Note: the PDK is modified. The flow below ran on ASAP7 with modified .lib files, in which the cells' delays, pin capacitances and power were randomly rescaled. The results are therefore not those of the original ASAP7. The other PDK files (.lef, .gds, wire RC) are unchanged.

==> src/rtl/salidas_uart_tx_if.sv <==
// Bus bundle between the MIPS core's salidas output and the UART trace transmitter.
interface salidas_uart_tx_if #(
  parameter int unsigned FIFO_AW = 2
);
  logic [8:0]       salidas;
  logic             tx;
  logic             busy;
  logic             overflow;
  logic [FIFO_AW:0] fifo_count;

  modport master (output salidas, input tx, busy, overflow, fifo_count);
  modport slave  (input salidas, output tx, busy, overflow, fifo_count);
endinterface

==> src/rtl/salidas_uart_tx.sv <==
// Queues every change of the 9-bit salidas bus and sends it as two UART bytes on tx.
// Optional 8E1 framing when SALIDAS_UART_PARITY_EN is defined.
module salidas_uart_tx #(
  parameter int unsigned CLKS_PER_BIT = 16,
  parameter int unsigned FIFO_AW      = 2
) (
  input  logic             clk,
  input  logic             rst,
  salidas_uart_tx_if.slave bus
);
  localparam int unsigned DEPTH = 1 << FIFO_AW;
  localparam int unsigned CNT_W = $clog2(CLKS_PER_BIT);

`ifdef SALIDAS_UART_PARITY_EN
  typedef enum logic [2:0] {IDLE, START, DATA, PARITY, STOP} state_t;
`else
  typedef enum logic [1:0] {IDLE, START, DATA, STOP} state_t;
`endif

  state_t           state, state_n;
  logic [CNT_W-1:0] baud, baud_n;
  logic [2:0]       bit_idx, bit_n;
  logic             byte_sel, sel_n;
  logic [8:0]       hold, hold_n;
  logic             tx_q, tx_n;
  logic [7:0]       cur_n;
  logic             bit_done;

  logic [8:0]         mem [DEPTH];
  logic [FIFO_AW-1:0] wr_ptr, rd_ptr;
  logic [FIFO_AW:0]   count;
  logic [8:0]         last_q;
  logic               ovf_q;
  logic               change, full, pop, push;

  assign change = (bus.salidas != last_q);
  assign full   = (count == (FIFO_AW+1)'(DEPTH));
  assign pop    = (state == IDLE) && (count != '0);
  // A pop in the same edge frees a slot, so a full FIFO can still accept.
  assign push   = change && (!full || pop);

  always_ff @(posedge clk or negedge rst) begin
    if (!rst) begin
      last_q <= '0;
      wr_ptr <= '0;
      rd_ptr <= '0;
      count  <= '0;
      ovf_q  <= 1'b0;
    end else begin
      if (change)         last_q <= bus.salidas;
      if (push)           wr_ptr <= wr_ptr + 1'b1;
      if (pop)            rd_ptr <= rd_ptr + 1'b1;
      if (change && !push) ovf_q <= 1'b1;
      case ({push, pop})
        2'b10:   count <= count + 1'b1;
        2'b01:   count <= count - 1'b1;
        default: count <= count;
      endcase
    end
  end

  always_ff @(posedge clk) begin
    if (push) mem[wr_ptr] <= bus.salidas;
  end

  assign bit_done = (baud == CNT_W'(CLKS_PER_BIT - 1));

  always_comb begin
    state_n = state;
    baud_n  = bit_done ? '0 : baud + 1'b1;
    bit_n   = bit_idx;
    sel_n   = byte_sel;
    hold_n  = hold;
    case (state)
      IDLE: begin
        baud_n = '0;
        if (pop) begin
          hold_n  = mem[rd_ptr];
          sel_n   = 1'b0;
          state_n = START;
        end
      end
      START: begin
        if (bit_done) begin
          state_n = DATA;
          bit_n   = '0;
        end
      end
      DATA: begin
        if (bit_done) begin
          if (bit_idx == 3'd7) begin
`ifdef SALIDAS_UART_PARITY_EN
            state_n = PARITY;
`else
            state_n = STOP;
`endif
          end else begin
            bit_n = bit_idx + 1'b1;
          end
        end
      end
`ifdef SALIDAS_UART_PARITY_EN
      PARITY: begin
        if (bit_done) state_n = STOP;
      end
`endif
      STOP: begin
        if (bit_done) begin
          if (!byte_sel) begin
            sel_n   = 1'b1;
            state_n = START;
          end else begin
            state_n = IDLE;
          end
        end
      end
      default: state_n = IDLE;
    endcase

    // tx is registered, so it is derived from the state being entered.
    cur_n = sel_n ? {1'b1, 6'b000000, hold_n[8]} : hold_n[7:0];
    case (state_n)
      START:   tx_n = 1'b0;
      DATA:    tx_n = cur_n[bit_n];
`ifdef SALIDAS_UART_PARITY_EN
      PARITY:  tx_n = ^cur_n;
`endif
      default: tx_n = 1'b1;
    endcase
  end

  always_ff @(posedge clk or negedge rst) begin
    if (!rst) begin
      state    <= IDLE;
      baud     <= '0;
      bit_idx  <= '0;
      byte_sel <= 1'b0;
      hold     <= '0;
      tx_q     <= 1'b1;
    end else begin
      state    <= state_n;
      baud     <= baud_n;
      bit_idx  <= bit_n;
      byte_sel <= sel_n;
      hold     <= hold_n;
      tx_q     <= tx_n;
    end
  end

  assign bus.tx         = tx_q;
  assign bus.busy       = (state != IDLE);
  assign bus.overflow   = ovf_q;
  assign bus.fifo_count = count;
endmodule

==> src/flat_wrapper.sv <==
// flat-port wrapper written by rule: the top's interface ports become plain ports
module salidas_uart_tx_flat 
#(
  parameter int unsigned CLKS_PER_BIT = 16,
  parameter int unsigned FIFO_AW      = 2
)
  (clk, rst, bus_salidas, bus_tx, bus_busy, bus_overflow, bus_fifo_count);
  salidas_uart_tx_if #(.FIFO_AW(FIFO_AW)) bus_i ();
  input  logic clk;
  input  logic rst;
  input wire logic [$bits(bus_i.salidas)-1:0] bus_salidas;
  output wire logic [$bits(bus_i.tx)-1:0] bus_tx;
  output wire logic [$bits(bus_i.busy)-1:0] bus_busy;
  output wire logic [$bits(bus_i.overflow)-1:0] bus_overflow;
  output wire logic [$bits(bus_i.fifo_count)-1:0] bus_fifo_count;
  assign bus_i.salidas = bus_salidas;
  assign bus_tx = bus_i.tx;
  assign bus_busy = bus_i.busy;
  assign bus_overflow = bus_i.overflow;
  assign bus_fifo_count = bus_i.fifo_count;
  salidas_uart_tx #(.CLKS_PER_BIT(CLKS_PER_BIT), .FIFO_AW(FIFO_AW)) u_core (.clk(clk), .rst(rst), .bus(bus_i));
endmodule
==> config.mk <==
export PLATFORM = asap7
export DESIGN_NAME = salidas_uart_tx_flat
export DESIGN_NICKNAME = d
export VERILOG_FILES = /design/src/rtl/salidas_uart_tx_if.sv /design/src/rtl/salidas_uart_tx.sv /design/src/flat_wrapper.sv
export SDC_FILE = /design/constraint.sdc
export NUM_CORES = 1
export LEC_CHECK = 0
export BC_NLDM_LIB_FILES = /design/modified/asap7sc7p5t_AO_RVT_FF_nldm_211120.lib /design/modified/asap7sc7p5t_INVBUF_RVT_FF_nldm_220122.lib /design/modified/asap7sc7p5t_OA_RVT_FF_nldm_211120.lib /design/modified/asap7sc7p5t_SIMPLE_RVT_FF_nldm_211120.lib /design/modified/asap7sc7p5t_SEQ_RVT_FF_nldm_220123.lib
export BUFFER_PORTS_ARGS = -buffer_cell BUFx3_ASAP7_75t_R
export CAP_MARGIN = 15
export CORE_ASPECT_RATIO = 0.8
export CORE_MARGIN = 2
export CORE_UTILIZATION = 50
export CORNER = BC
export CTS_BUF_LIST = BUFx16f_ASAP7_75t_R
export DETAILED_ROUTE_END_ITERATION = 8
export GPL_TIMING_DRIVEN = 1
export PLACE_DENSITY_LB_ADDON = 0.12
export SLEW_MARGIN = 40
export SYNTH_ARGS = -nofsm -noshare
export SYNTH_HDL_FRONTEND = slang
export SYNTH_SLANG_ARGS = --single-unit
==> constraint.sdc <==
# times in ps, capacitances in fF
create_clock -name clk -period 455 [get_ports clk]
set_input_delay 68.25 -clock clk [delete_from_list [all_inputs] [get_ports clk]]
set_output_delay 68.25 -clock clk [all_outputs]
set_load 0.5 [all_outputs]
==> asap7_excerpts/config.mk <==
# Excerpt of asap7/config.mk
# A value set with ?= is a default, which the design's own settings replace.
export DONT_USE_CELLS          = *x1p*_ASAP7* *xp*_ASAP7*
export DONT_USE_CELLS          += SDF* ICG*
export IO_PLACER_H             ?= M4
export IO_PLACER_V             ?= M5
export MIN_ROUTING_LAYER       ?= M2
export MIN_CLK_ROUTING_LAYER   ?= M4
export MAX_ROUTING_LAYER       ?= M7
==> asap7_excerpts/tech.lef <==
# Excerpt of asap7/lef/asap7_tech_1x_201209.lef
LAYER M2
  TYPE ROUTING ;
  DIRECTION HORIZONTAL ;
  WIDTH 0.018 ;
  PITCH 0.045 0.036 ;
END M2
LAYER M3
  TYPE ROUTING ;
  DIRECTION VERTICAL ;
  PITCH 0.036 ;
  WIDTH 0.018 ;
END M3
LAYER M4
  TYPE ROUTING ;
  DIRECTION HORIZONTAL ;
  PITCH 0.048 ;
  WIDTH 0.024 ;
END M4
LAYER M5
  TYPE ROUTING ;
  DIRECTION VERTICAL ;
  PITCH 0.048 ;
  WIDTH 0.024 ;
END M5
LAYER M6
  TYPE ROUTING ;
  DIRECTION HORIZONTAL ;
  PITCH 0.064 ;
  WIDTH 0.032 ;
END M6
LAYER M7
  TYPE ROUTING ;
  DIRECTION VERTICAL ;
  PITCH 0.064 ;
  WIDTH 0.032 ;
  TYPE ROUTING ;
  DIRECTION VERTICAL ;
END M7
# Excerpt of asap7/lef/asap7sc7p5t_28_R_1x_220121a.lef
SITE asap7sc7p5t
  CLASS CORE ;
  SIZE 0.054 BY 0.270 ;
END asap7sc7p5t
==> asap7_excerpts/setRC.tcl <==
# Excerpt of asap7/setRC.tcl
# kohm/um and fF/um, for estimates until the routed wires are extracted.
set_layer_rc -layer M2 -resistance 4.62311E-02 -capacitance 1.84542E-01
set_layer_rc -layer M3 -resistance 3.63251E-02 -capacitance 1.53955E-01
set_layer_rc -layer M4 -resistance 2.03083E-02 -capacitance 1.89434E-01
set_layer_rc -layer M5 -resistance 1.93005E-02 -capacitance 1.71593E-01
set_layer_rc -layer M6 -resistance 1.18619E-02 -capacitance 1.76146E-01
set_layer_rc -layer M7 -resistance 1.25311E-02 -capacitance 1.47030E-01
set_wire_rc -signal -resistance 3.23151E-02 -capacitance 1.73323E-01
set_wire_rc -clock -resistance 5.13971E-02 -capacitance 1.44549E-01
==> asap7_excerpts/modified/cells.lib <==
/* Modified .lib (not the original ASAP7 values) */
/* Excerpt of the modified library that the flow read. Cells: for some kinds of gate, the type with
   the most instances after synthesis of run 1. It also covers part of the worst setup path after
   layout of run 1. Some of that path's arcs have their delay table, with only the index points near
   the path's slews and loads. The other tables are samples, cut to their first index points. All
   files have the units and conditions of the first. Other cells, attributes and tables are omitted.
   */
/* /design/modified/asap7sc7p5t_AO_RVT_FF_nldm_211120.lib (modified) */
library (asap7sc7p5t_AO_RVT_FF_nldm_211120) {
  delay_model : table_lookup;
  capacitive_load_unit (1,ff);
  leakage_power_unit : "1pW";
  time_unit : "1ps";
  voltage_unit : "1V";
  nom_voltage : 0.77;
  lu_table_template (delay_template_7x7_x1) {
    variable_1 : input_net_transition;
    variable_2 : total_output_net_capacitance;
  }
  cell (AO21x1_ASAP7_75t_R) {
    area : 0.08748;
    leakage_power () {
      value : 59.871;
    }
    pin (Y) {
      direction : output;
      function : "(A1 * A2) + (B)";
      timing () {
        related_pin : "A1";
        timing_sense : positive_unate;
        timing_type : combinational;
        cell_rise (delay_template_7x7_x1) {
          index_1 ("5, 10");
          index_2 ("0.72, 1.44");
          values ( \
            "9.22912, 10.9317", \
            "9.88627, 11.5916" \
          );
        }
      }
    }
    pin (A1) {
      direction : input;
      capacitance : 0.669609;
    }
    pin (A2) {
      direction : input;
      capacitance : 0.684907;
    }
    pin (B) {
      direction : input;
      capacitance : 0.68522;
    }
  }
}
/* /design/modified/asap7sc7p5t_INVBUF_RVT_FF_nldm_220122.lib (modified) */
library (asap7sc7p5t_INVBUF_RVT_FF_nldm_211120) {
  lu_table_template (delay_template_7x7_x1) {
    variable_1 : input_net_transition;
    variable_2 : total_output_net_capacitance;
  }
  cell (BUFx2_ASAP7_75t_R) {
    area : 0.0729;
    leakage_power () {
      value : 108.723;
    }
    pin (Y) {
      direction : output;
      function : "A";
      timing () {
        related_pin : "A";
        timing_sense : positive_unate;
        timing_type : combinational;
        cell_rise (delay_template_7x7_x1) {
          index_1 ("5, 10, 20");
          index_2 ("1.44, 2.88, 5.76");
          values ( \
            "13.603, 16.0545, 20.4017", \
            "15.2375, 17.6828, 22.0326", \
            "18.1342, 20.5642, 24.903" \
          );
        }
      }
    }
    pin (A) {
      direction : input;
      capacitance : 0.69245;
    }
  }
  cell (INVx1_ASAP7_75t_R) {
    area : 0.04374;
    leakage_power () {
      value : 36.8563;
    }
    pin (Y) {
      direction : output;
      function : "!A";
      timing () {
        related_pin : "A";
        timing_sense : negative_unate;
        timing_type : combinational;
        cell_rise (delay_template_7x7_x1) {
          index_1 ("10, 20, 40");
          index_2 ("0.72, 1.44, 2.88");
          values ( \
            "5.48885, 7.2811, 10.4482", \
            "7.20966, 9.59032, 13.3417", \
            "9.61356, 12.7705, 17.7958" \
          );
        }
      }
    }
    pin (A) {
      direction : input;
      capacitance : 0.676879;
    }
  }
}
/* /design/modified/asap7sc7p5t_OA_RVT_FF_nldm_211120.lib (modified) */
library (asap7sc7p5t_OA_RVT_FF_nldm_211120) {
  lu_table_template (delay_template_7x7_x1) {
    variable_1 : input_net_transition;
    variable_2 : total_output_net_capacitance;
  }
  power_lut_template (power_template_7x7_x1) {
    variable_1 : input_transition_time;
    variable_2 : total_output_net_capacitance;
  }
  cell (OA21x2_ASAP7_75t_R) {
    area : 0.10206;
    leakage_power () {
      value : 84.059;
    }
    pin (Y) {
      direction : output;
      function : "(A1 * B) + (A2 * B)";
      timing () {
        related_pin : "A2";
        timing_sense : positive_unate;
        timing_type : combinational;
        cell_rise (delay_template_7x7_x1) {
          index_1 ("80, 160");
          index_2 ("1.44, 2.88");
          values ( \
            "32.1872, 35.225", \
            "39.242, 42.5485" \
          );
        }
      }
      internal_power () {
        related_pin : "B";
        when : "(!A1 * A2)";
        rise_power (power_template_7x7_x1) {
          index_1 ("5, 10");
          index_2 ("1.44, 2.88, 5.76");
          values ( \
            "0.207834, 0.217452, 0.22817", \
            "0.202186, 0.211166, 0.222454" \
          );
        }
      }
    }
    pin (A1) {
      direction : input;
      capacitance : 0.636908;
    }
    pin (A2) {
      direction : input;
      capacitance : 0.667945;
    }
    pin (B) {
      direction : input;
      capacitance : 0.655411;
    }
  }
}
/* /design/modified/asap7sc7p5t_SIMPLE_RVT_FF_nldm_211120.lib (modified) */
library (asap7sc7p5t_SIMPLE_RVT_FF_nldm_250407) {
  lu_table_template (delay_template_7x7) {
    variable_1 : input_net_transition;
    variable_2 : total_output_net_capacitance;
  }
  power_lut_template (power_template_7x7) {
    variable_1 : input_transition_time;
    variable_2 : total_output_net_capacitance;
  }
  cell (AND2x2_ASAP7_75t_R) {
    area : 0.08748;
    cell_leakage_power : 78.595;
    leakage_power () {
      value : 78.595;
    }
    pin (Y) {
      direction : output;
      function : "(A * B)";
      timing () {
        related_pin : "A";
        timing_sense : positive_unate;
        timing_type : combinational;
        cell_fall (delay_template_7x7) {
          index_1 ("20, 40, 80");
          index_2 ("11.52, 23.04");
          values ( \
            "36.2102, 51.0852", \
            "42.2561, 57.1613", \
            "50.9607, 65.9393" \
          );
        }
      }
    }
    pin (A) {
      direction : input;
      capacitance : 0.565527;
    }
    pin (B) {
      direction : input;
      capacitance : 0.577011;
    }
  }
  cell (NAND2x1_ASAP7_75t_R) {
    area : 0.08748;
    cell_leakage_power : 57.688;
    leakage_power () {
      value : 57.688;
    }
    pin (Y) {
      direction : output;
      function : "(!A) + (!B)";
      timing () {
        related_pin : "A";
        timing_sense : negative_unate;
        timing_type : combinational;
        cell_rise (delay_template_7x7) {
          index_1 ("5, 10, 20");
          index_2 ("0.72, 1.44, 2.88");
          values ( \
            "8.53043, 10.7329, 15.0142", \
            "10.3334, 12.549, 16.8595", \
            "13.5237, 16.16, 20.6404" \
          );
        }
      }
      internal_power () {
        related_pin : "B";
        rise_power (power_template_7x7) {
          index_1 ("5, 10, 20");
          index_2 ("0.72, 1.44");
          values ( \
            "0.222733, 0.243519", \
            "0.203146, 0.22118", \
            "0.196221, 0.20701" \
          );
        }
      }
    }
    pin (A) {
      direction : input;
      capacitance : 1.02503;
    }
    pin (B) {
      direction : input;
      capacitance : 1.02652;
    }
  }
  cell (NOR2x1_ASAP7_75t_R) {
    area : 0.08748;
    cell_leakage_power : 34.8634;
    leakage_power () {
      value : 34.8634;
    }
    pin (Y) {
      direction : output;
      function : "(!A * !B)";
      timing () {
        related_pin : "A";
        timing_sense : negative_unate;
        timing_type : combinational;
        cell_rise (delay_template_7x7) {
          index_1 ("5, 10");
          index_2 ("0.72, 1.44, 2.88");
          values ( \
            "8.03138, 10.2675, 14.6409", \
            "9.47399, 11.7814, 16.1768" \
          );
        }
      }
    }
    pin (A) {
      direction : input;
      capacitance : 1.47074;
    }
    pin (B) {
      direction : input;
      capacitance : 1.49066;
    }
  }
  cell (OR3x1_ASAP7_75t_R) {
    area : 0.08748;
    cell_leakage_power : 85.1838;
    leakage_power () {
      value : 85.1838;
    }
    pin (Y) {
      direction : output;
      function : "(A) + (B) + (C)";
    }
    pin (A) {
      direction : input;
      capacitance : 0.634084;
    }
    pin (B) {
      direction : input;
      capacitance : 0.594791;
    }
    pin (C) {
      direction : input;
      capacitance : 0.62688;
    }
  }
  cell (OR4x1_ASAP7_75t_R) {
    area : 0.10206;
    pin (Y) {
      direction : output;
      function : "(A) + (B) + (C) + (D)";
      timing () {
        related_pin : "D";
        timing_sense : positive_unate;
        timing_type : combinational;
        cell_fall (delay_template_7x7) {
          index_1 ("40, 80");
          index_2 ("1.44, 2.88");
          values ( \
            "36.0789, 41.2778", \
            "39.8769, 45.2056" \
          );
        }
      }
    }
    pin (A) {
      direction : input;
      capacitance : 0.637222;
    }
    pin (B) {
      direction : input;
      capacitance : 0.595236;
    }
    pin (C) {
      direction : input;
      capacitance : 0.593964;
    }
    pin (D) {
      direction : input;
      capacitance : 0.61153;
    }
  }
  cell (TIEHIx1_ASAP7_75t_R) {
    area : 0.04374;
    cell_leakage_power : 0.856198;
    leakage_power () {
      value : 0.856198;
    }
    pin (H) {
      direction : output;
      function : "1";
    }
  }
  cell (XOR2x2_ASAP7_75t_R) {
    area : 0.16038;
    cell_leakage_power : 176.646;
    leakage_power () {
      value : 176.646;
    }
    pin (Y) {
      direction : output;
      function : "(A * !B) + (!A * B)";
      timing () {
        related_pin : "A";
        timing_sense : non_unate;
        timing_type : combinational;
        cell_rise (delay_template_7x7) {
          index_1 ("5, 10, 20");
          index_2 ("1.44, 2.88");
          values ( \
            "16.4296, 18.2684", \
            "17.4733, 19.315", \
            "19.2883, 21.1315" \
          );
        }
      }
    }
    pin (A) {
      direction : input;
      capacitance : 1.1452;
    }
    pin (B) {
      direction : input;
      capacitance : 1.244;
    }
  }
}
/* /design/modified/asap7sc7p5t_SEQ_RVT_FF_nldm_220123.lib (modified) */
library (asap7sc7p5t_SEQ_RVT_FF_nldm_220123) {
  lu_table_template (delay_template_7x7) {
    variable_1 : input_net_transition;
    variable_2 : total_output_net_capacitance;
  }
  power_lut_template (passive_power_template_7x1) {
    variable_1 : input_transition_time;
  }
  cell (DFFASRHQNx1_ASAP7_75t_R) {
    area : 0.37908;
    leakage_power () {
      value : 200.205;
    }
    pin (QN) {
      direction : output;
      function : "IQN";
      timing () {
        related_pin : "CLK";
        timing_sense : non_unate;
        timing_type : rising_edge;
        cell_fall (delay_template_7x7) {
          index_1 ("5, 10");
          index_2 ("5.76, 11.52");
          values ( \
            "69.3596, 88.4686", \
            "71.2476, 90.3559" \
          );
        }
      }
    }
    pin (CLK) {
      direction : input;
      capacitance : 0.508184;
      internal_power () {
        when : "(!D * !RESETN * !SETN * !QN)";
        rise_power (passive_power_template_7x1) {
          index_1 ("5, 10, 20");
          values ( \
            "0.36126, 0.356033, 0.35097" \
          );
        }
      }
    }
    pin (D) {
      direction : input;
      capacitance : 0.629663;
    }
    pin (RESETN) {
      direction : input;
      capacitance : 0.810938;
    }
    pin (SETN) {
      direction : input;
      capacitance : 1.1761;
    }
    ff (IQN,IQNN) {
      clear : "!SETN";
      clocked_on : "CLK";
      next_state : "!D";
      preset : "!RESETN";
    }
  }
}
Results with the modified .lib:
Use of the excerpt's cells after synthesis of run 1 --
Instances and area:
- NAND2x1 | number 57, area 4.986 sq um
- OA21x2 | number 43, area 4.389 sq um
- INVx1 | number 40, area 1.750 sq um
- DFFASRHQNx1 | number 37, area 14.026 sq um
- BUFx2 | number 19, area 1.385 sq um
- AO21x1 | number 15, area 1.312 sq um
- AND2x2 | number 12, area 1.050 sq um
- XOR2x2 | number 10, area 1.604 sq um
- NOR2x1 | number 5, area 0.437 sq um
- OR3x1 | number 5, area 0.437 sq um
- OR4x1 | number 3, area 0.306 sq um
- TIEHIx1 | number 1, area 0.044 sq um
- other types (21) | number 119, area 21.156 sq um
- all cells | number 366, area 52.882 sq um

Slew, load and delay along the final worst setup path of run 1 --
Extracted parasitics: loads include the wires, and delays are computed at the effective capacitance, not at the whole load.
Launch: path type reg2reg, launch clock arrival 40.3 ps
Arcs:
- DFFASRHQNx1 | timing arc CLK to QN, edges rise to fall, input wire delay 0.0 ps, input transition 8.9 ps, load capacitance 6.71 fF, arc delay 73.5 ps, arrival at the output 113.8 ps
- AND2x2 | timing arc A to Y, edges fall to fall, input wire delay 0.9 ps, input transition 57.6 ps, load capacitance 12.93 fF, arc delay 47.0 ps, arrival at the output 161.7 ps
- OR4x1 | timing arc D to Y, edges fall to fall, input wire delay 1.8 ps, input transition 42.3 ps, load capacitance 2.09 fF, arc delay 38.6 ps, arrival at the output 202.1 ps
- INVx1 | timing arc A to Y, edges fall to rise, input wire delay 0.1 ps, input transition 19.5 ps, load capacitance 0.73 fF, arc delay 7.1 ps, arrival at the output 209.3 ps
- OR2x2 | timing arc A to Y, edges rise to rise, input wire delay 0.1 ps, input transition 8.3 ps, load capacitance 5.94 fF, arc delay 23.8 ps, arrival at the output 233.2 ps
- OR3x1 | timing arc C to Y, edges rise to rise, input wire delay 0.6 ps, input transition 24.0 ps, load capacitance 19.42 fF, arc delay 67.8 ps, arrival at the output 301.6 ps
- OA21x2 | timing arc A2 to Y, edges rise to rise, input wire delay 6.1 ps, input transition 137.4 ps, load capacitance 0.76 fF, arc delay 35.7 ps, arrival at the output 343.4 ps
At the end point: arrival time 343.5 ps, required time 482.6 ps, slack 139.1 ps

Results with the modified .lib:
==> flow_summary.yaml, run 1 <==
clocking:
  cts_setup_buffers: 0
  cts_tree: "built"
  cts_buffer_depth: 2
  cts_repair_resize_count: 0
  htreeDepth: 3
  hold_buffers: 0
  cts.sinks: 73
  root_buffer: "BUFx16f"
  numCtsBuffers: 9
  clkSlewWorstSetupHoldPaths_ps: 10
  clock_latency_ps: 42
synthesis:
  syn_avg_cell_area_sq_um: 0.1445
  yosys_register_bits: 73
  ys_seq_area_share_pct: 46.37
  yosysWarnings: 1
  yosysUniqueCellTypes: 33
  syn-cell-area_sq_um: 52.88
  synthCells: 366
route:
  dr_wl_m3_um: 385
  postRouteAntennaNets: 0
  routed-wl-m4_um: 48
  drc: 0
  drt_wl_total_um: 836
  wire_per_inst_um: 1.775
  viasPerCell: 6.607
  firstDrtPassIters: 4
  drt-m2-wl_um: 382
  vias: 3112
  drtIter0Drc: 102
timing:
  setup_viol: 0
  drv_slew: 0
  finalSetupTns_ps: 0
  worst_hold_slack_ps: 28.03
  rsz0062_at_grt: "false"
  fin_ws_ps: 139.1
  final_hold_viol_count: 0
  fin_crit_ps: 315.9
  final.period_utilization_pct: 69.42
  timing.fmax_mhz: 3166
  worst_slew_pin_slew_ps: 172.5
  relSlewSlack_pct: 46.11
  skew_ps: 3.895
setup_path:
  critPathKind: "flip-flop to flip-flop"
  timing.rr.end: "u_core.mem[3][7]"
  path_buf_inv: 1
  critPathArrivalTime_ps: 343
  r2r.worst_path.cells: 6
  start_kind: "flip-flop"
  endpoint_kind: "flip-flop"
  path_max_fanout: 19
  reg2reg_from: "u_core.state[0]"
  cp_cell_sequence: "AND2x2, OR4x1, INVx1, OR2x2, OR3x1, OA21x2"
  critPathTopFamily: "simple AND/OR/NAND/NOR gates"
  worst_ep_required_time_ps: 483
  slowest_delay_ps: 74
  r2r_slack_ps: 139
  worst_path_max_delay_cell: "DFFASRHQNx1"
floorplan:
  die_area_sq_um: 204.5
  die_x_um: 15.50
  num_rows: 33
  initial_core_util_pct: 52.09
  ios: 17
  core_sq_um: 101.5
  dieHeight_um: 13.20
cells_and_area:
  layout-area-overhead-vs-synth_pct: 10.12
  post-route-util_pct: 57.36
  layout-drive-gt1-share_pct: 32.59
  final_cell_mix: "NAND2x1 (57), INVx1 (43), OA21x2 (43)"
  antennaDiodeCount: 0
  stdcell_count: 471
  finalNetCount: 411
  fill_cells: 544
  design_area_sq_um: 58.23
  final_common_cell: "NAND2x1"
global_routing:
  grt_overflow: 0
  grt_pass1_wl_um: 1365
  grt_pass1_vias: 2787
  track_usage_pct: 5.113
  grt_max_degree: 38
run:
  maxCapViolCount: 0
place:
  dpl_cell_area_sq_um: 54.94
  portBuffers: 16
  dp_slack_ps: 126.0
  place_congestion: 0.5330
  dp_hpwl_um: 578.4
  placed_cells: 455
pwr:
  powerDensity_nw_per_um2: 18550
  p_total_mw: 1.080
  cellLeakagePower_nw: 31.04
  ir_drop_v: 0.004531
worst_hold_path:
  min_path_type: "input pin to flip-flop"
  holdPathEnd: "u_core.last_q[5]"
  worstHoldStart: "bus_salidas[5]"
  hold_depth: 1
run_status:
  status: "complete, no violations"
==> power by group <==
part           internal [mW]  total [mW]  switching (mW)  leakage [nW]
Clock                  0.193       0.305           0.112          3.93
Sequential             0.381       0.443          0.0628          9.98
Combinational          0.176       0.332           0.156          17.1
Total                  0.750        1.08           0.331          31.0
==> synth_stat cells <==
master / count / area share, %
AOI21x1: 7 / 1.5
AND3x1: 9 / 1.5
BUFx3: 1 / 0.17
XOR2x2: 10 / 3.0
AND2x4: 1 / 0.28
NOR3x1: 1 / 0.30
AND4x1: 2 / 0.39
DFFHQNx1: 36 / 20
OR3x2: 2 / 0.39
AOI221x1: 1 / 0.39
OR3x1: 5 / 0.83
AO221x1: 1 / 0.28
AO21x1: 15 / 2.5
AO22x1: 1 / 0.25
OA211x2: 20 / 4.4
NAND2x1: 57 / 9.4
DFFASRHQNx1: 37 / 27
AO211x2: 1 / 0.44
NAND3x1: 1 / 0.30
OA21x2: 43 / 8.3
AND2x2: 12 / 2.0
OR2x2: 2 / 0.33
NOR2x1: 5 / 0.83
OR5x1: 3 / 0.66
OA31x2: 6 / 2.5
BUFx6f: 10 / 2.8
OAI21x1: 9 / 2.0
BUFx2: 19 / 2.6
TIEHIx1: 1 / 0.083
INVx1: 40 / 3.3
INVx2: 1 / 0.11
XNOR2x2: 4 / 1.2
OR4x1: 3 / 0.58
==> cell type report <==
| class | instances | area (sq um) | area share, % |
|---|---|---|---|
| repair buffers | 17 | 1.487 | 2.554 |
| multi-input cells | 221 | 23.58 | 40.49 |
| clock buffers | 9 | 2.887 | 4.957 |
| inverters | 41 | 1.808 | 3.105 |
| tie cells | 37 | 1.618 | 2.779 |
| well taps | 66 | 1.925 | 3.305 |
| clock inverters | 7 | 0.4082 | 0.7011 |
| flip-flops and latches | 73 | 24.52 | 42.11 |
==> worst max-delay path by stage <==
stage	cells past startpoint	slack, ps	end	from
floorplan	10	183	u_core.mem[3][0]	bus_salidas[0]
global placement	7	128	u_core.mem[3][8]	bus_salidas[0]
detailed placement	7	126	u_core.mem[3][8]	bus_salidas[0]
CTS	6	142	u_core.mem[3][3]	u_core.state[0]
global route	6	129	u_core.mem[3][3]	u_core.state[0]
finish	6	139	u_core.mem[3][7]	u_core.state[0]
==> worst register-to-register path: cells and delay by family (launching register included) <==
family,cells,stage delay [ps]
AOI/OAI and AO/OA,1,42
DFF,1,73
and+or+nand+nor,4,181
buffers and inverters,1,7
==> state kept, by name, indices dropped and copies added, names as in the netlist, 2 cells and up <==
register,flops
u_core.baud,4
u_core.bit_idx,3
u_core.bus.fifo_count,3
u_core.hold,9
u_core.last_q,9
u_core.mem,36
u_core.rd_ptr,2
u_core.state,2
u_core.wr_ptr,2
==> per-layer routing <==
layer | track usage (%) | part of all wire [%] | up-vias
M4 | 1.884 | 5.7 | 19
M6 | 0 | 0 | 0
M7 | 0 | 0 | -
M3 | 9.539 | 46 | 110
M2 | 12.00 | 46 | 1750
M5 | 1.596 | 2.3 | 0
M1 | - | - | 1233
==> cell families after synthesis <==
logic type | count (synthesis) | share of synthesized area (%)
other cells | 1 | 0.08271
compound gates | 104 | 22.55
flops | 73 | 46.37
buf+inv | 71 | 8.961
xor+xnor | 14 | 4.246
simple gates | 103 | 17.78
(Power assumes the default switching activity.)
==> run 2: changes to the inputs <==
--- a/config.mk
+++ b/config.mk
@@ -5,6 +5,7 @@
 export SDC_FILE = /design/constraint.sdc
 export NUM_CORES = 1
 export LEC_CHECK = 0
+export ABC_AREA = 1
 export BC_NLDM_LIB_FILES = /design/modified/asap7sc7p5t_AO_RVT_FF_nldm_211120.lib /design/modified/asap7sc7p5t_INVBUF_RVT_FF_nldm_220122.lib /design/modified/asap7sc7p5t_OA_RVT_FF_nldm_211120.lib /design/modified/asap7sc7p5t_SIMPLE_RVT_FF_nldm_211120.lib /design/modified/asap7sc7p5t_SEQ_RVT_FF_nldm_220123.lib
 export BUFFER_PORTS_ARGS = -buffer_cell BUFx3_ASAP7_75t_R
 export CAP_MARGIN = 15
==> constraint.sdc (replaced) <==
# times in ps, capacitances in fF
create_clock -name clk -period 280 [get_ports clk]
set_input_delay 42 -clock clk [delete_from_list [all_inputs] [get_ports clk]]
set_output_delay 42 -clock clk [all_outputs]
set_load 0.5 [all_outputs]
Results with the modified .lib:
==> run 2 against run 1 <==
Clock power is 62% higher. Count of clock-buffer cells in the layout stayed put. Cell count is 15% higher. Sequential power is 94% higher. First-iteration DRC count is 25% higher. Largest power group is now combinational logic.
==> flow_summary.yaml, run 2 <==
clocking:
  htreeDepth: 3
  cts_buffer_depth: 2
  clkSlewWorstSetupHoldPaths_ps: 9
  clock_latency_ps: 43
  cts_setup_buffers: 0
  root_buffer: "BUFx16f"
  numCtsBuffers: 9
  cts_tree: "built"
  cts.sinks: 73
synthesis:
  yosysTopAreaCell: "DFFASRHQNx1"
  synthCells: 416
  ys_top_cells_by_count: "NAND2x1 (69), INVx1 (55), AOI21x1 (50)"
  synthArstFlopShare_pct: 50.68
  syn_avg_cell_area_sq_um: 0.1379
  synth_flop_cell: "DFFASRHQNx1"
  yosysUniqueCellTypes: 28
  syn-cell-area_sq_um: 57.37
  synth_top_area_share_pct: 24.45
  yosys.area_share.simple_pct: 20.56
  synth_comb_area_leader: "compound AO/OA/AOI/OAI gates"
  synth_most_common_cell: "NAND2x1"
  synth.area.top_cells: "DFFASRHQNx1 (24%), DFFHQNx1 (18%), NAND2x1 (11%), AOI21x1 (10%), AO21x1 (6.3%)"
  yosys_register_bits: 73
  synth_compound_area_share_pct: 23.74
  synthXorXnorAreaFrac_pct: 4.752
  synthAdderAreaFrac_pct: 0
  ys_seq_area_share_pct: 42.74
  yosysWarnings: 1
route:
  routed-wl-m4_um: 72
  drtIter0Drc: 127
  postRouteAntennaNets: 0
  wire_per_inst_um: 1.871
  drt-m2-wl_um: 462
  drc: 0
  vias: 3553
  drt_wl_total_um: 1014
  dr_wl_m3_um: 459
  firstDrtPassIters: 2
  viasPerCell: 6.555
setup_path:
  endpoint_kind: "flip-flop"
  slowest_delay_ps: 59
  r2r.worst_path.cells: 9
  worst_path_max_delay_cell: "DFFASRHQNx1"
  timing.rr.end: "u_core.mem[1][5]"
  worst_ep_required_time_ps: 315
  critPathArrivalTime_ps: 291
  r2r_slack_ps: 24
  critPathKind: "flip-flop to flip-flop"
  cp_cell_sequence: "NAND2x2, INVx4, OR3x1, INVx2, AO31x2, INVx2, AND3x1, NAND2x1, NAND2x2"
  start_kind: "flip-flop"
  path_max_fanout: 9
  reg2reg_from: "u_core.state[0]"
pwr:
  p_total_mw: 2.593
  ir_drop_v: 0.008428
  p_sw_mw: 1.103
  sequentialPowerShare_pct: 33.2
  cellLeakagePower_nw: 33.73
  power.internal_mw: 1.490
  powerDensity_nw_per_um2: 39960
  swShare_pct: 42.55
  pwr-share-comb_pct: 47.8
  p_clk_share_pct: 19.0
floorplan:
  die_x_um: 15.98
  die_area_sq_um: 217.0
  dieHeight_um: 13.58
  core_sq_um: 109.1
  ios: 17
  initial_core_util_pct: 52.61
  num_rows: 34
worst_hold_path:
  worstHoldStart: "bus_salidas[1]"
  min_path_type: "input pin to flip-flop"
  hold_depth: 1
  holdPathEnd: "u_core.last_q[1]"
place:
  dp_slack_ps: 19.88
  dpl_cell_area_sq_um: 61.38
  portBuffers: 16
  placed_cells: 523
  dp_hpwl_um: 717.4
  place_congestion: 0.5540
global_routing:
  grt_pass1_vias: 3217
  grt_pass1_wl_um: 1654
  grt_overflow: 0
  grt_max_degree: 38
  track_usage_pct: 5.970
timing:
  fin_crit_ps: 256.5
  skew_ps: 4.364
  relSlewSlack_pct: 62.83
  rsz0062_at_grt: "false"
  drv_slew: 0
  finalSetupTns_ps: 0
  worst_slew_pin_slew_ps: 119.0
  fin_ws_ps: 23.54
  final.period_utilization_pct: 91.59
  setup_viol: 0
  final_hold_viol_count: 0
  timing.fmax_mhz: 3899
  worst_hold_slack_ps: 3.356
cells_and_area:
  largest_registers: "u_core.mem (36), u_core.hold (9), u_core.last_q (9)"
  largest_register: "u_core.mem"
  largest_reg_flops: 36
  post-route-util_pct: 59.51
  antennaDiodeCount: 0
  layout-area-overhead-vs-synth_pct: 13.11
  final_cell_mix: "NAND2x1 (69), INVx1 (57), AOI21x1 (50)"
  stdcell_count: 542
  finalNetCount: 480
  final_common_cell: "NAND2x1"
  layout-drive-gt1-share_pct: 20.25
  design_area_sq_um: 64.90
run:
  maxCapViolCount: 0
run_status:
  status: "complete, no violations"
[run 2: cell types whose count changed in the layout (fill, tap and decap cells not counted), sizes merged, moves of 17 or more]
cell	change
AOI21	+43
OA21	-35
AO21	+26
NAND2	+24
OA211	-20
INV	+17
[run 2: metal layers]
metal / share of wire [%] / track usage [%] / vias up
M1: - / - / 1391
M2: 46 / 14.93 / 1982
M3: 45 / 10.90 / 159
M4: 7.1 / 1.814 / 21
M5: 1.9 / 1.411 / 0
M6: 0 / 0 / 0
M7: 0 / 0 / -
[run 2: layout make-up]
cell class	count	area [sq um]
Clock buffer	9	2.887
Clock inverter	7	0.4082
Fill cell	590	44.16
Inverter	58	2.610
Multi-Input combinational cell	259	28.14
Sequential cell	73	24.52
Tap cell	68	1.983
Tie cell	37	1.618
Timing Repair Buffer	31	2.726
[run 2: worst max path at each step]
stage / slack (ps) / to / start
global route: 14 / u_core.mem[1][5] / u_core.state[0]
detailed placement: 20 / u_core.mem[1][3] / u_core.state[0]
finish: 24 / u_core.mem[1][5] / u_core.state[0]
global placement: 24 / u_core.mem[1][3] / u_core.state[0]
CTS: 24 / u_core.mem[1][6] / u_core.state[0]
floorplan: 18 / u_core.mem[1][2] / u_core.state[0]
[run 2: cells by family (layout without fill, tap and decap cells)]
kind of cell | count (synthesis) | after routing
and+or+nand+nor | 122 | 122
DFF | 73 | 73
other | 1 | 37
buffers and inverters | 83 | 105
xor gates and xnor gates | 17 | 17
AOI/OAI and AO/OA | 120 | 120
[run 2: repair_timing]
action	4_1_cts	5_1_grt
resized for setup	0	0
hold endpoints to repair	3	0
hold buffers	3	0
endpoints found under the setup margin	0	0
[run 2: power groups by stage]
stage	clock [mW]	sequential, mW	combinational, mW
floorplan	0	0.864	1.10
global placement	0	0.867	1.23
detailed placement	0	0.870	1.24
CTS	0.499	0.861	1.25
global route	0.513	0.869	1.31
finish	0.494	0.861	1.24
[run 2: worst max-delay path: cells and delay by family, from the launching register on]
| kind | cells | cell delay [ps] |
|---|---|---|
| AND/OR/NAND/NOR | 5 | 135 |
| flip-flops | 1 | 59 |
| buffers and inverters | 3 | 27 |
| AO/OA/AOI/OAI | 1 | 25 |
